===== config.mk =====
export PLATFORM = asap7
export DESIGN_NAME = fft_input_ctrl
export DESIGN_NICKNAME = d
export VERILOG_FILES = /design/src/rtl/fft_pkg.sv /design/src/rtl/fft_sample_fifo.sv /design/src/rtl/fft_input_ctrl.sv
export SDC_FILE = /design/constraint.sdc
export NUM_CORES = 1
export LEC_CHECK = 0
export BUFFER_PORTS_ARGS = -buffer_cell BUFx2_ASAP7_75t_R
export CORE_MARGIN = 2
export CORE_UTILIZATION = 35
export CORNER = WC
export CTS_CLUSTER_DIAMETER = 20
export CTS_CLUSTER_SIZE = 20
export DETAILED_ROUTE_END_ITERATION = 16
export RECOVER_POWER = 25
export SLEW_MARGIN = 10
export SYNTH_ARGS = -nofsm -noshare
export SYNTH_HDL_FRONTEND = slang
export SYNTH_SLANG_ARGS = --single-unit

===== constraint.sdc =====
# times in ps, capacitances in fF
create_clock -name i_clk -period 740 [get_ports i_clk]
set_input_delay 148 -clock i_clk [delete_from_list [all_inputs] [get_ports i_clk]]
set_output_delay 148 -clock i_clk [all_outputs]
set_load 2 [all_outputs]

===== src/rtl/fft_pkg.sv =====
// Shared definitions for the FFT ingress path: sample layout, framing states,
// and the width of the completed-frame counter.
package fft_pkg;

    localparam int DATA_W      = 32;
    localparam int FRAME_CNT_W = 16;

    // Complex sample layout: {imag, real}, both two's complement.
    localparam int RE_LSB = 0;
    localparam int RE_MSB = 15;
    localparam int IM_LSB = 16;
    localparam int IM_MSB = 31;

    typedef enum logic {
        STREAM = 1'b0,
        PAD    = 1'b1
    } state_t;

    function automatic logic signed [RE_MSB-RE_LSB:0] sample_re(input logic [DATA_W-1:0] s);
        return s[RE_MSB:RE_LSB];
    endfunction

    function automatic logic signed [IM_MSB-IM_LSB:0] sample_im(input logic [DATA_W-1:0] s);
        return s[IM_MSB:IM_LSB];
    endfunction

endpackage


===== src/rtl/fft_sample_fifo.sv =====
// Synchronous first-word-fall-through sample FIFO; the head entry is visible on
// rd_data whenever empty is low. Storage is not reset, only pointers and count.
module fft_sample_fifo import fft_pkg::*; #(
    parameter int DATA_W     = fft_pkg::DATA_W,
    parameter int FIFO_DEPTH = 16
) (
    input  logic                          clk,
    input  logic                          rst_n,
    input  logic                          push,
    input  logic [DATA_W-1:0]             wr_data,
    input  logic                          pop,
    output logic [DATA_W-1:0]             rd_data,
    output logic                          full,
    output logic                          empty,
    output logic [$clog2(FIFO_DEPTH):0]   level
);

    localparam int AW = $clog2(FIFO_DEPTH);
    localparam logic [AW:0] DEPTH_L = (AW+1)'(FIFO_DEPTH);

    logic [DATA_W-1:0] mem [FIFO_DEPTH];
    logic [AW-1:0]     wr_ptr;
    logic [AW-1:0]     rd_ptr;
    logic [AW:0]       count;
    logic              push_ok;
    logic              pop_ok;

    assign full    = (count == DEPTH_L);
    assign empty   = (count == '0);
    assign level   = count;
    assign rd_data = mem[rd_ptr];

    // Guard locally so a misbehaving caller cannot corrupt the pointers.
    assign push_ok = push && !full;
    assign pop_ok  = pop && !empty;

    always_ff @(posedge clk) begin
        if (!rst_n) begin
            wr_ptr <= '0;
            rd_ptr <= '0;
            count  <= '0;
        end else begin
            if (push_ok) wr_ptr <= wr_ptr + 1'b1;
            if (pop_ok)  rd_ptr <= rd_ptr + 1'b1;
            case ({push_ok, pop_ok})
                2'b10:   count <= count + 1'b1;
                2'b01:   count <= count - 1'b1;
                default: count <= count;
            endcase
        end
    end

    always_ff @(posedge clk) begin
        if (push_ok) mem[wr_ptr] <= wr_data;
    end

endmodule


===== src/rtl/fft_input_ctrl.sv =====
// Ingress framer: buffers host samples and hands them to the FFT core in frames
// of FRAME_LEN with a last marker, zero-padding a partial frame on flush.
module fft_input_ctrl import fft_pkg::*; #(
    parameter int FRAME_LEN  = 64,
    parameter int FIFO_DEPTH = 16,
    parameter int DATA_W     = fft_pkg::DATA_W
) (
    input  logic                          i_clk,
    input  logic                          i_rst_n,
    input  logic [DATA_W-1:0]             i_data,
    input  logic                          i_data_valid,
    output logic                          o_data_ready,
    input  logic                          i_flush,
    output logic [DATA_W-1:0]             o_data,
    output logic                          o_data_valid,
    output logic                          o_data_last,
    input  logic                          i_data_ready,
    output logic [FRAME_CNT_W-1:0]        o_frame_cnt,
    output logic [$clog2(FIFO_DEPTH):0]   o_level,
    output logic                          o_busy
);

    localparam int IDX_W = $clog2(FRAME_LEN);
    localparam logic [IDX_W-1:0] IDX_LAST = IDX_W'(FRAME_LEN - 1);

    state_t                   state;
    state_t                   state_nxt;
    logic [IDX_W-1:0]         idx;
    logic                     flush_pend;
    logic                     flush_nxt;
    logic [FRAME_CNT_W-1:0]   frame_cnt;
    logic                     rdy_en;

    logic                     push;
    logic                     pop;
    logic                     xfer;
    logic                     last;
    logic                     full;
    logic                     empty;
    logic [DATA_W-1:0]        head;

    fft_sample_fifo #(
        .DATA_W     (DATA_W),
        .FIFO_DEPTH (FIFO_DEPTH)
    ) u_fifo (
        .clk     (i_clk),
        .rst_n   (i_rst_n),
        .push    (push),
        .wr_data (i_data),
        .pop     (pop),
        .rd_data (head),
        .full    (full),
        .empty   (empty),
        .level   (o_level)
    );

    // Ready depends only on registered state, never on the downstream ready.
    assign o_data_ready = rdy_en && !full;
    assign push         = i_data_valid && o_data_ready;
    assign last         = (idx == IDX_LAST);
    assign pop          = (state == STREAM) && !empty && i_data_ready;
    assign xfer         = o_data_valid && i_data_ready;

    assign o_data_valid = (state == PAD) ? 1'b1 : !empty;
    assign o_data       = (state == STREAM && !empty) ? head : '0;
    assign o_data_last  = last && o_data_valid;
    assign o_frame_cnt  = frame_cnt;
    assign o_busy       = !empty || (idx != '0) || (state == PAD);

    always_ff @(posedge i_clk) begin
        if (!i_rst_n) begin
            state      <= STREAM;
            flush_pend <= 1'b0;
            idx        <= '0;
            frame_cnt  <= '0;
            rdy_en     <= 1'b0;
        end else begin
            state      <= state_nxt;
            flush_pend <= flush_nxt;
            rdy_en     <= 1'b1;
            if (xfer) begin
                idx <= last ? '0 : idx + 1'b1;
                if (last) frame_cnt <= frame_cnt + 1'b1;
            end
        end
    end

    // Padding begins only once the FIFO has drained; a flush landing on a
    // frame boundary is simply dropped.
    always_comb begin
        state_nxt = state;
        flush_nxt = flush_pend;
        case (state)
            STREAM: begin
                if (i_flush) flush_nxt = 1'b1;
                if (flush_pend && empty) begin
                    if (idx != '0) state_nxt = PAD;
                    else           flush_nxt = 1'b0;
                end
            end
            PAD: begin
                if (xfer && last) begin
                    state_nxt = STREAM;
                    flush_nxt = 1'b0;
                end
            end
            default: state_nxt = STREAM;
        endcase
    end

endmodule


# Word-level counts from Yosys, hierarchy flattened
# Memory sizes are Yosys's and may differ from the RTL's. A register that Yosys moved wholly into a read port is not among the register bits.
# Index checks and enable logic that the tools add are counted.
classes:
  n_addsub: 6
  eq_ne: 5
  n_mux: 18
  bitwise_logic: 1
  reduce_logical: 18
ops:
  columns: ["cell", "count"]
  rows:
  - ["32-bit 2-to-1 mux", 1]
  - ["16-bit by 1-bit adder with 16-bit output, second input constant", 1]
  - ["1-bit 2-to-1 mux", 11]
  - ["1-bit logical AND", 10]
  - ["5-bit one-hot mux with 2 select lines", 1]
  - ["4-bit by 1-bit adder with 4-bit output, second input constant", 2]
  - ["4-bit 2-to-1 mux", 2]
  - ["6-bit by 1-bit adder with 6-bit output, second input constant", 1]
  - ["6-bit == test, second input constant", 1]
  - ["6-bit 2-to-1 mux", 1]
  - ["6-bit nonzero test", 1]
  - ["5-bit by 1-bit adder with 5-bit output, second input constant", 1]
  - ["5-bit == test, second input constant", 1]
  - ["5-bit zero test", 1]
  - ["5-bit by 1-bit subtractor with 5-bit output, second input constant", 1]
  - ["1-bit one-hot mux with 2 select lines", 2]
  - ["2-bit by 1-bit == test with 1-bit output, second input constant", 1]
  - ["2-bit == test, second input constant", 1]
  - ["1-bit zero test", 2]
  - ["1-bit logical OR", 2]
  - ["2-bit by 1-bit != test with 1-bit output, second input constant", 1]
  - ["2-bit AND reduction", 1]
  - ["2-bit nonzero test", 1]
  - ["1-bit NOT", 1]
totals:
  ff_bits: 38
  mem_bits_rw: 512
  input_bits: 37
  wordCells: 57
  n_memories: 1
memory_table:
  columns: ["memory", "words", "word_bits", "rd", "rd_clocked_by_memory_dff", "wr", "line_no", "text"]
  rows:
  - ["u_fifo.mem", 16, 32, 1, 1, 1, "fft_sample_fifo.sv:21", "logic [DATA_W-1:0] mem [FIFO_DEPTH];"]

# Depth between registers and ports, before layout
# Gate-level depths: netlist (run 1).
depth:
  word_depth: 7
  ltp_mapped: 11

# Modules after synthesis
# A second synthesis (run 1) with hierarchy kept.
unflattened:
  hier_cells: 3061
  area_unflattened_um2: 388.426
by_module_without_submodules:
  columns: ["mod", "instances", "cells_each", "area_per_inst_um2", "seq_area_each_um2"]
  rows:
  - ["fft_sample_fifo", 1, 2863, 364.864, 154.256]
  - ["fft_input_ctrl", 1, 198, 23.561, 7.290]

# Least setup slack after synthesis (run 1)
# No wires, ideal clock.
synth_timing:
  kind: "reg2reg"
  start: "register u_fifo.count[2] (netlist: u_fifo.level[2])"
  end: "register u_fifo.count[4] (netlist: u_fifo.level[4])"
  t_arrival_ps: 531.6
  required_time_ps: 731.3
  slack_ps: 199.7
  path_stages_with_launch: 10
  synth_period_minus_slack_ps: 540.3
  path_cell_list: "DFFHQNx1 AND5x2 NOR2x1 AND2x2 FAx1 AND5x1 OA31x2 AO22x1 XNOR2x2 AND2x2"
synth_between:
  elab_chain_cells: 7
  word_cells_on_any_way: 16
  cone_classes: "add/sub (2); eq/ne (3); mux (1); reduce/logical (10)"
synth_rtl:
  columns: ["element", "line_no", "text"]
  rows:
  - ["start, declared", "fft_sample_fifo.sv:24", "logic [AW:0] count;"]
  - ["start signal, assigned", "fft_sample_fifo.sv:46", "2'b10: count <= count + 1'b1;"]
  - ["start signal, assigned", "fft_sample_fifo.sv:47", "2'b01: count <= count - 1'b1;"]
  - ["start signal, assigned", "fft_sample_fifo.sv:48", "default: count <= count;"]
  - ["5-bit == test / 5-bit zero test (equally long branches)", "fft_sample_fifo.sv:28, fft_sample_fifo.sv:29", null]
  - ["1-bit zero test (on tied branches)", null, null]
  - ["1-bit logical AND (on tied branches)", "fft_input_ctrl.sv:58, fft_input_ctrl.sv:61", null]
  - ["1-bit logical AND (on tied branches)", "fft_input_ctrl.sv:59, fft_input_ctrl.sv:61", null]
  - ["1-bit logical AND (on tied branches)", "fft_sample_fifo.sv:34, fft_sample_fifo.sv:35", null]
  - ["2-bit by 1-bit == test with 1-bit output / 2-bit == test (equally long branches)", "fft_sample_fifo.sv:45", "case ({push_ok, pop_ok})"]
  - ["5-bit one-hot mux with 2 select lines / 2-bit nonzero test (equally long branches)", null, null]
# Parallel ways exist; a longest one is shown, timed or not.
# A chain may end at the register's enable or synchronous reset.

==> metrics.md, run 1 <==
| Metric | Value |
|---|---|
| Tot Pwr | 2.00 mW |
| ANT cells | 0 |
| Final Critical Period | ~730 ps |
| Via/cell ratio | 7.62 |
| Hold Startpoint | i_flush |
| Nets@finish | 2929 |
| Main flop type after synthesis | DFFHQNx1 |
| TritonCTS clock tree | done |
| Area of the die | 0.00136 mm² |
| Layout cell share with drive strength beyond 1 | 32.8% |
| Hold path endpoint | flush_pend |
| First DRT Iteration DRCs | 627 |
| Fmax | roughly 1400 MHz |
| Maximum VDD drop | 0.00311 V |
| Post-Route WL | 8410 µm |
| Clock Pin Slew Worst Setup and Hold Paths | 25 ps |
| Post-route ant nets | 0 |
| DRT Pass-1 Iters | 4 |
| Clk_skew | 20.6 ps |
| Vias in the first global route | about 21000 |
| Reg-to-reg critical path endpoint | u_fifo.mem[4][14] |
| Critical Path Start Type | flop |
| Count leader, synth | DFFHQNx1 |
| Cells after Synth | 2928 |
| Synth cell types | 40 |
| Most frequent cells after synthesis | DFFHQNx1 (554), NAND2x1 (399), NOR2x1 (358), INVx1 (296), OA211x2 (260) |
| Worst r2r path cells | 8 |
| Hold Crit Class | in -> reg |
| Layout Area Growth over Synthesis | 4.56% |
| Area leader, netlist | DFFHQNx1 |
| WHS Path Cells | 2 |
| Clock Latency Late Sink | about 150 ps |
| Max FO, Critical Path | 14 |
| Chip height | around 37 µm |
| Synthesized Nets | ~3000 |
| Cells along the critical path | BUFx6f > BUFx12f > BUFx10 > NAND2x2 > OA211x2 > OA33x2 > AND4x2 > BUFx3 |
| Setup-violating endpoint count in the final report | 0 |
| Violations in the final reports | slew limit |
| Number of port buffers | 93 |
| Crit-path max cell delay | 113 ps |
| Hold Fails Final Rpt | 0 |
| R2r startpoint | u_fifo.level[2] |
| Crit. End Element | primary output |
| Ys Warns | 1 |
| Area after DPL | 374 µm² |
| TritonCTS Buffers | 31 |
| Max Cap Viol | 0 |
| Status | finished with violations |
| Reg power frac | a little under half |
| Final Cell Area | 394 µm² |
| Yosys top cell area share | 42.9% |
| Pwr dens | 5070 mW/mm² |
| Clock Tree Root | BUFx8 |
| P_int | around 1.4 mW |
| Lkg Pwr | between 5000 and 6000 nW |
| Pins over their slew limit | 84 |
| DP HPWL | 4750 µm |
| WP data arrival | 586 ps |
| Unrepaired setup endpoints after global routing | yes |
| H-tree depth | 1 |
| Multi-input gate area in the final layout | 178 µm² |
| I/O Pins | 94 |
| # rows | between 100 and 150 |
| FILL cells | 4985 |
| Post-synth ARST share | 0% |
| P_sw | about 0.58 mW |
| Die Width | 36.8 µm |
| Power share of the combinational group | between 30% and 40% |
| Slowest stage cell, crit path | DFFHQNx3 |
| Switching Fraction | 28.8% |
| Slew HR | -15.5% |
| Placed insts | between 3000 and 4000 |
| Via Count | roughly 24000 |
| RePlAce Congestion | 0.534 |
| Flops & latches, synth | 554 |
| Worst slew pin tran | approximately 370 ps |
| Global-route wire length before repair | 12200 µm |
| CP Data Required Time | 592 ps |
| Routed len/inst | ~2.6 µm |
| Non-Filler Instances | 3203 |
| Remaining global-route overflow | 0 |
| Mapped Area | 377 µm² |
| CTS Sinks | approximately 550 |
| # DRC | 0 |
| Reg-to-reg slack, setup | 64 ps |
| Area contributors post-synth | DFFHQNx1 (43%), NAND2x1 (9.3%), NOR2x1 (8.3%), OA211x2 (8.0%), AO21x2 (5.3%) |
| Critical path class | reg -> out |
| Global-route total usage across every layer | under 10% |
| Seq/Total Area, Yosys | 42.9% |
| Crit share post-route | 99.2% |
| Syn avg cell area | 0.129 µm² |
| Clk buf depth | 3 |
| Pin count of the biggest net entering global routing | 71 |
| Register area | 162 µm² |
| Clock share of power | 23.3% |
| Core area | 0.00106 mm² |
| Setup TNS | 0 ps |
| Initial core utilization | 35.6% |
## cells by family (layout without fill, tap and decap cells)
| family | count (synthesis) | after routing | synth area share (%) |
|---|---|---|---|
| xor gates and xnor gates | 14 | 14 | 0.607 |
| adders and majority gates | 2 | 2 | 0.108 |
| and+or+nand+nor | 975 | 975 | 23.1 |
| buffers and inverters | 556 | 530 | 10.2 |
| DFF | 554 | 554 | 42.9 |
| AOI/OAI and AO/OA | 827 | 827 | 23.2 |
## stage by stage
| stage | hold WS, ps | worst slack (ps) | util, % |
|---|---|---|---|
| floorplan | 93.4 | 200 | - |
| global placement | 96.4 | 109 | 35.3 |
| detailed placement | 96.8 | 107 | 35.3 |
| CTS | 33.3 | 0.165 | 36.8 |
| global route | 30.4 | -12.8 | 37.2 |
| finish | 44.2 | 5.60 | 37.2 |
## worst max-delay path: cells and delay by family (launching register included)
family,cells,cell delay (ps)
flops,1,113
simple gates,2,73
compound gates,2,78
buf+inv,4,159
## how the worst max path moves through the flow
stage | to | from | depth (start not counted) | slack, ps
3_5_place_dp | o_data[9] | flop | 6 | 107
6_report | o_data[29] | flop | 8 | 6
5_1_grt | o_data[29] | flop | 8 | -13
2_1_floorplan | u_fifo.level[4] | u_fifo.level[2] | 9 | 200
3_3_place_gp | o_data[3] | flop | 6 | 109
4_1_cts | o_data[8] | flop | 8 | 0.2
## registers in the layout, summed over array words and instances, names as in the netlist, named ones only
register / flops
u_fifo.level: 5
flush_pend: 1
state: 1
u_fifo.mem: 512
u_fifo.rd_ptr: 4
o_frame_cnt: 16
idx: 6
u_fifo.wr_ptr: 4
rdy_en: 1
## repair_timing
action	4_1_cts	5_1_grt
gates cloned	5	13
setup buffers	11	2
hold buffers	0	0
pin swaps	2	27
endpoints found under the setup margin	32	32
gates resized for setup	87	72
## layout by cell type (no fill, tap or decap), drive strengths merged
master	synthesis	final
AND2	50	50
AND3	21	21
AND4	40	40
AND5	8	8
AO21	388	388
AO211	1	1
AO22	1	1
AO32	1	1
AOI21	3	3
AOI211	1	1
BUF	258	230
DFFHQN	554	554
FA	2	2
INV	298	300
NAND2	399	399
NAND3	1	1
NOR2	359	359
OA21	127	127
OA211	260	260
OA31	1	1
OA33	32	32
OAI21	12	12
OR2	6	6
OR3	72	72
OR4	9	9
OR5	10	10
XNOR2	11	11
XOR2	3	3
## power by group through the flow
stage | logic, mW | registers, mW | clock network [mW]
5_1_grt | 0.657 | 0.918 | 0.493
6_report | 0.622 | 0.913 | 0.465
4_1_cts | 0.606 | 0.911 | 0.472
3_3_place_gp | 0.580 | 0.935 | 0
3_5_place_dp | 0.581 | 0.934 | 0
2_1_floorplan | 0.486 | 0.926 | 0
## routing by layer
layer  vias to the layer above  part of all wire (%)  wire, µm  GRT usage [%]
M2                       13714                    44      3690           17.9
M1                        9588                     -         -              -
M6                           0                     0         0              0
M4                          99                   7.0       590           1.19
M3                        1012                    47      3930           13.8
M5                           0                   2.2       189           1.07
M7                           -                     0         0              0
## layout make-up
class	count	share of cell area (%)
Clock buffer	43	2.63
Clock inverter	2	0.0629
Inverter	298	3.36
Multi-Input combinational cell	1818	45.2
Sequential cell	554	41.0
Tap cell	301	2.23
Timing Repair Buffer	187	5.53
(Power assumes the default switching activity.)
==> run 2, diff against run 1 <==
--- a/config.mk
+++ b/config.mk
@@ -5,13 +5,13 @@
 export SDC_FILE = /design/constraint.sdc
 export NUM_CORES = 1
 export LEC_CHECK = 0
-export BUFFER_PORTS_ARGS = -buffer_cell BUFx2_ASAP7_75t_R
 export CORE_MARGIN = 2
 export CORE_UTILIZATION = 35
 export CORNER = WC
-export CTS_CLUSTER_DIAMETER = 20
+export CTS_CLUSTER_DIAMETER = 40
 export CTS_CLUSTER_SIZE = 20
 export DETAILED_ROUTE_END_ITERATION = 16
+export DONT_BUFFER_PORTS = 1
 export RECOVER_POWER = 25
 export SLEW_MARGIN = 10
 export SYNTH_ARGS = -nofsm -noshare
==> run 2 against run 1 <==
Effect of this change: the run still ends with slew limit unresolved; via count rose by 1.5%; final cell count barely moved; largest power group unchanged; register-to-register slack got worse by 10 ps; flip-flop and latch count did not move; total power fell by 2.0%.
==> metrics.md, run 2 (synthesis results as in run 1) <==
| Metric | Value |
|---|---|
| Core area | 0.00106 mm² (unchanged) |
| Buffer and inverter count on the worst path | 2 (-2) |
| Layout cell share with drive strength beyond 1 | 32.5% (-0.31 points) |
| Worst slew pin tran | 396 ps (+26.2 ps) |
| Crit. End Element | primary output |
| Crit-path most repeated cell | BUFx12f |
| P_int | 1.39 mW (-1.9%) |
| Reg with most FFs | u_fifo.mem |
| Worst hold slack | 9.34 ps (-34.9 ps) |
| WP data arrival | 577 ps (-10 ps) |
| H-tree depth | 1 (unchanged) |
| Maximum VDD drop | 0.00301 V (-3.2%) |
| DRT Pass-1 Iters | 4 (unchanged) |
| Pin count of the biggest net entering global routing | 74 (+4.2%) |
| # rows | 120 (unchanged) |
| Clk buf depth | 3 (unchanged) |
| Final Cell Area | 391 µm² (-0.68%) |
| P_sw | 0.565 mW (-2.1%) |
| Vias in the first global route | 20962 (-0.61%) |
| Post-Route WL | 8680 µm (+3.3%) |
| TritonCTS Buffers | 31 (unchanged) |
| Hold Fails Final Rpt | 0 (unchanged) |
| Clock share of power | 23.5% (+0.2 points) |
| Crit-path max cell delay | 132 ps (+19 ps) |
| First DRT Iteration DRCs | 588 (-6.2%) |
| Routed len/inst | 2.71 µm (+3.2%) |
| Clock Pin Slew Worst Setup and Hold Paths | 25 ps (about the same) |
| Slew HR | -23.7% (-8.2 points) |
| Reg power frac | 46.5% (+0.9 points) |
| Power share of the combinational group | 30.1% (-1.0 points) |
| Hold Crit Class | in -> reg |
| Via/cell ratio | 7.73 (+1.4%) |
| TritonCTS clock tree | done |
| Die Width | 36.8 µm (unchanged) |
| Setup-violating endpoint count in the final report | 0 (unchanged) |
| Critical Path Start Type | flop |
| Post-route ant nets | 0 (unchanged) |
| Switching Fraction | 28.8% (-0.033 points) |
| CTS Sinks | 554 (unchanged) |
| Critical path class | reg -> out |
| # DRC | 0 (unchanged) |
| Chip height | 36.8 µm (unchanged) |
| DP HPWL | 4650 µm (-2.1%) |
| Number of flip-flops under the largest register name | 512 (unchanged) |
| I/O Pins | 94 (unchanged) |
| Reg-to-reg slack, setup | 53 ps (-10 ps) |
| RePlAce Congestion | 0.528 (-1.1%) |
| Initial core utilization | 35.6% (unchanged) |
| Status | finished with violations |
| Slowest stage cell, crit path | DFFHQNx3 |
| Violations in the final reports | slew limit |
| Commonest non-fill, non-tap cells in the layout | DFFHQNx1 (552), NAND2x1 (398), NOR2x1 (358) |
| Max Cap Viol | 0 (unchanged) |
| Register area | 162 µm² (unchanged) |
| FILL cells | 5039 (+1.1%) |
| Multi-input gate area in the final layout | 177 µm² (-0.59%) |
| Global-route wire length before repair | 12100 µm (-0.45%) |
| Unrepaired setup endpoints after global routing | yes |
| Global-route total usage across every layer | 6.98% (-0.019 points) |
| Crit share post-route | 97.9% (-1.3 points) |
| Area after DPL | 368 µm² (-1.7%) |
| Nets@finish | 2934 (+0.17%) |
| Clk_skew | 20.3 ps (-0.302 ps) |
| CP Data Required Time | 592 ps (about the same) |
| Via Count | 24769 (+1.5%) |
| Number of port buffers | 0 (-100%) |
| Fmax | 1380 MHz (+1.4%) |
| Top cell family by delay on the critical path | compound AO/OA/AOI/OAI gates |
| Lkg Pwr | 4870 nW (-2.7%) |
| ANT cells | 0 (unchanged) |
| Final Critical Period | 725 ps (-9.86 ps) |
| Most common cell after layout, fill and taps aside | DFFHQNx1 |
| Clock Tree Root | BUFx8 |
| Remaining global-route overflow | 0 (unchanged) |
| Pwr dens | 5010 mW/mm² (-1.3%) |
| Max FO, Critical Path | 65 (+51) |
| Pins over their slew limit | 49 (-42%) |
| Cells along the critical path | BUFx12f > BUFx12f > OA211x2 > OA33x2 > AND4x2 |
| Layout Area Growth over Synthesis | 3.85% |
| Area of the die | 0.00136 mm² (unchanged) |
| Clock Latency Late Sink | 151 ps (-2 ps) |
[run 2: cell count changes in the layout (fill, tap and decap cells not counted), moves of 3 or more]
cell	change
NAND2x2	-16
BUFx4f	-3
BUFx3	-16
BUFx6f	-14
NAND2x1	+16
AND4x2	+6
AND4x1	-6
BUFx2	+36
[run 2: path summary, 6_finish.rpt]
path / startpoint / end / cells after the start
max: flop / o_data[16] / 5
min: i_data[3] / u_fifo.mem[8][3] / 1
max reg2reg: u_fifo.level[3] / u_fifo.mem[13][8] / 6
min reg2reg: u_fifo.mem[7][25] / u_fifo.mem[7][25] / 2
[run 2: repair_timing]
action,CTS,global route
endpoints found under the hold margin,142,64
hold buffers,40,45
setup buffers,5,14
setup endpoints to repair,32,32
pin swaps,0,18
cloned,0,14
gates resized for setup,38,65
[run 2: power by group through the flow]
stage | logic (mW) | registers (mW) | clock network, mW
global placement | 0.532 | 0.935 | 0
global route | 0.621 | 0.916 | 0.487
finish | 0.589 | 0.911 | 0.460
detailed placement | 0.532 | 0.935 | 0
CTS | 0.550 | 0.911 | 0.468
floorplan | 0.486 | 0.926 | 0
[run 2: cell type report]
class                   instances  area share (%)
clock inverters                 1          0.0261
repair buffers                192            5.23
inverters                     298            3.35
clock buffers                  42            2.63
flip-flops and latches        554            41.3
multi-input cells            1818            45.2
well taps                     301            2.24
[run 2: layer usage]
metal / vias to the layer above / routed length [µm] / track usage, %
M3: 1070 / 4210 / 14.4
M5: 2 / 159 / 0.921
M6: 0 / 0 / 0
M1: 9596 / - / -
M4: 110 / 639 / 1.38
M2: 13991 / 3670 / 17.1
M7: - / 0 / 0
[run 2: metrics by stage]
step / utilization (%) / std cells / setup WS [ps] / power [mW] / TNS, ps
6_report: 36.9 / 3206 / 15.5 / 1.96 / 0
5_1_grt: 36.9 / 3206 / -1.47 / 2.02 / -4.79
4_1_cts: 36.1 / 3133 / -9.60 / 1.93 / -70.1
3_5_place_dp: 34.7 / 3045 / 113 / 1.47 / 0
3_3_place_gp: 34.7 / 3045 / 117 / 1.47 / 0
2_1_floorplan: - / 2928 / 200 / 1.41 / 0
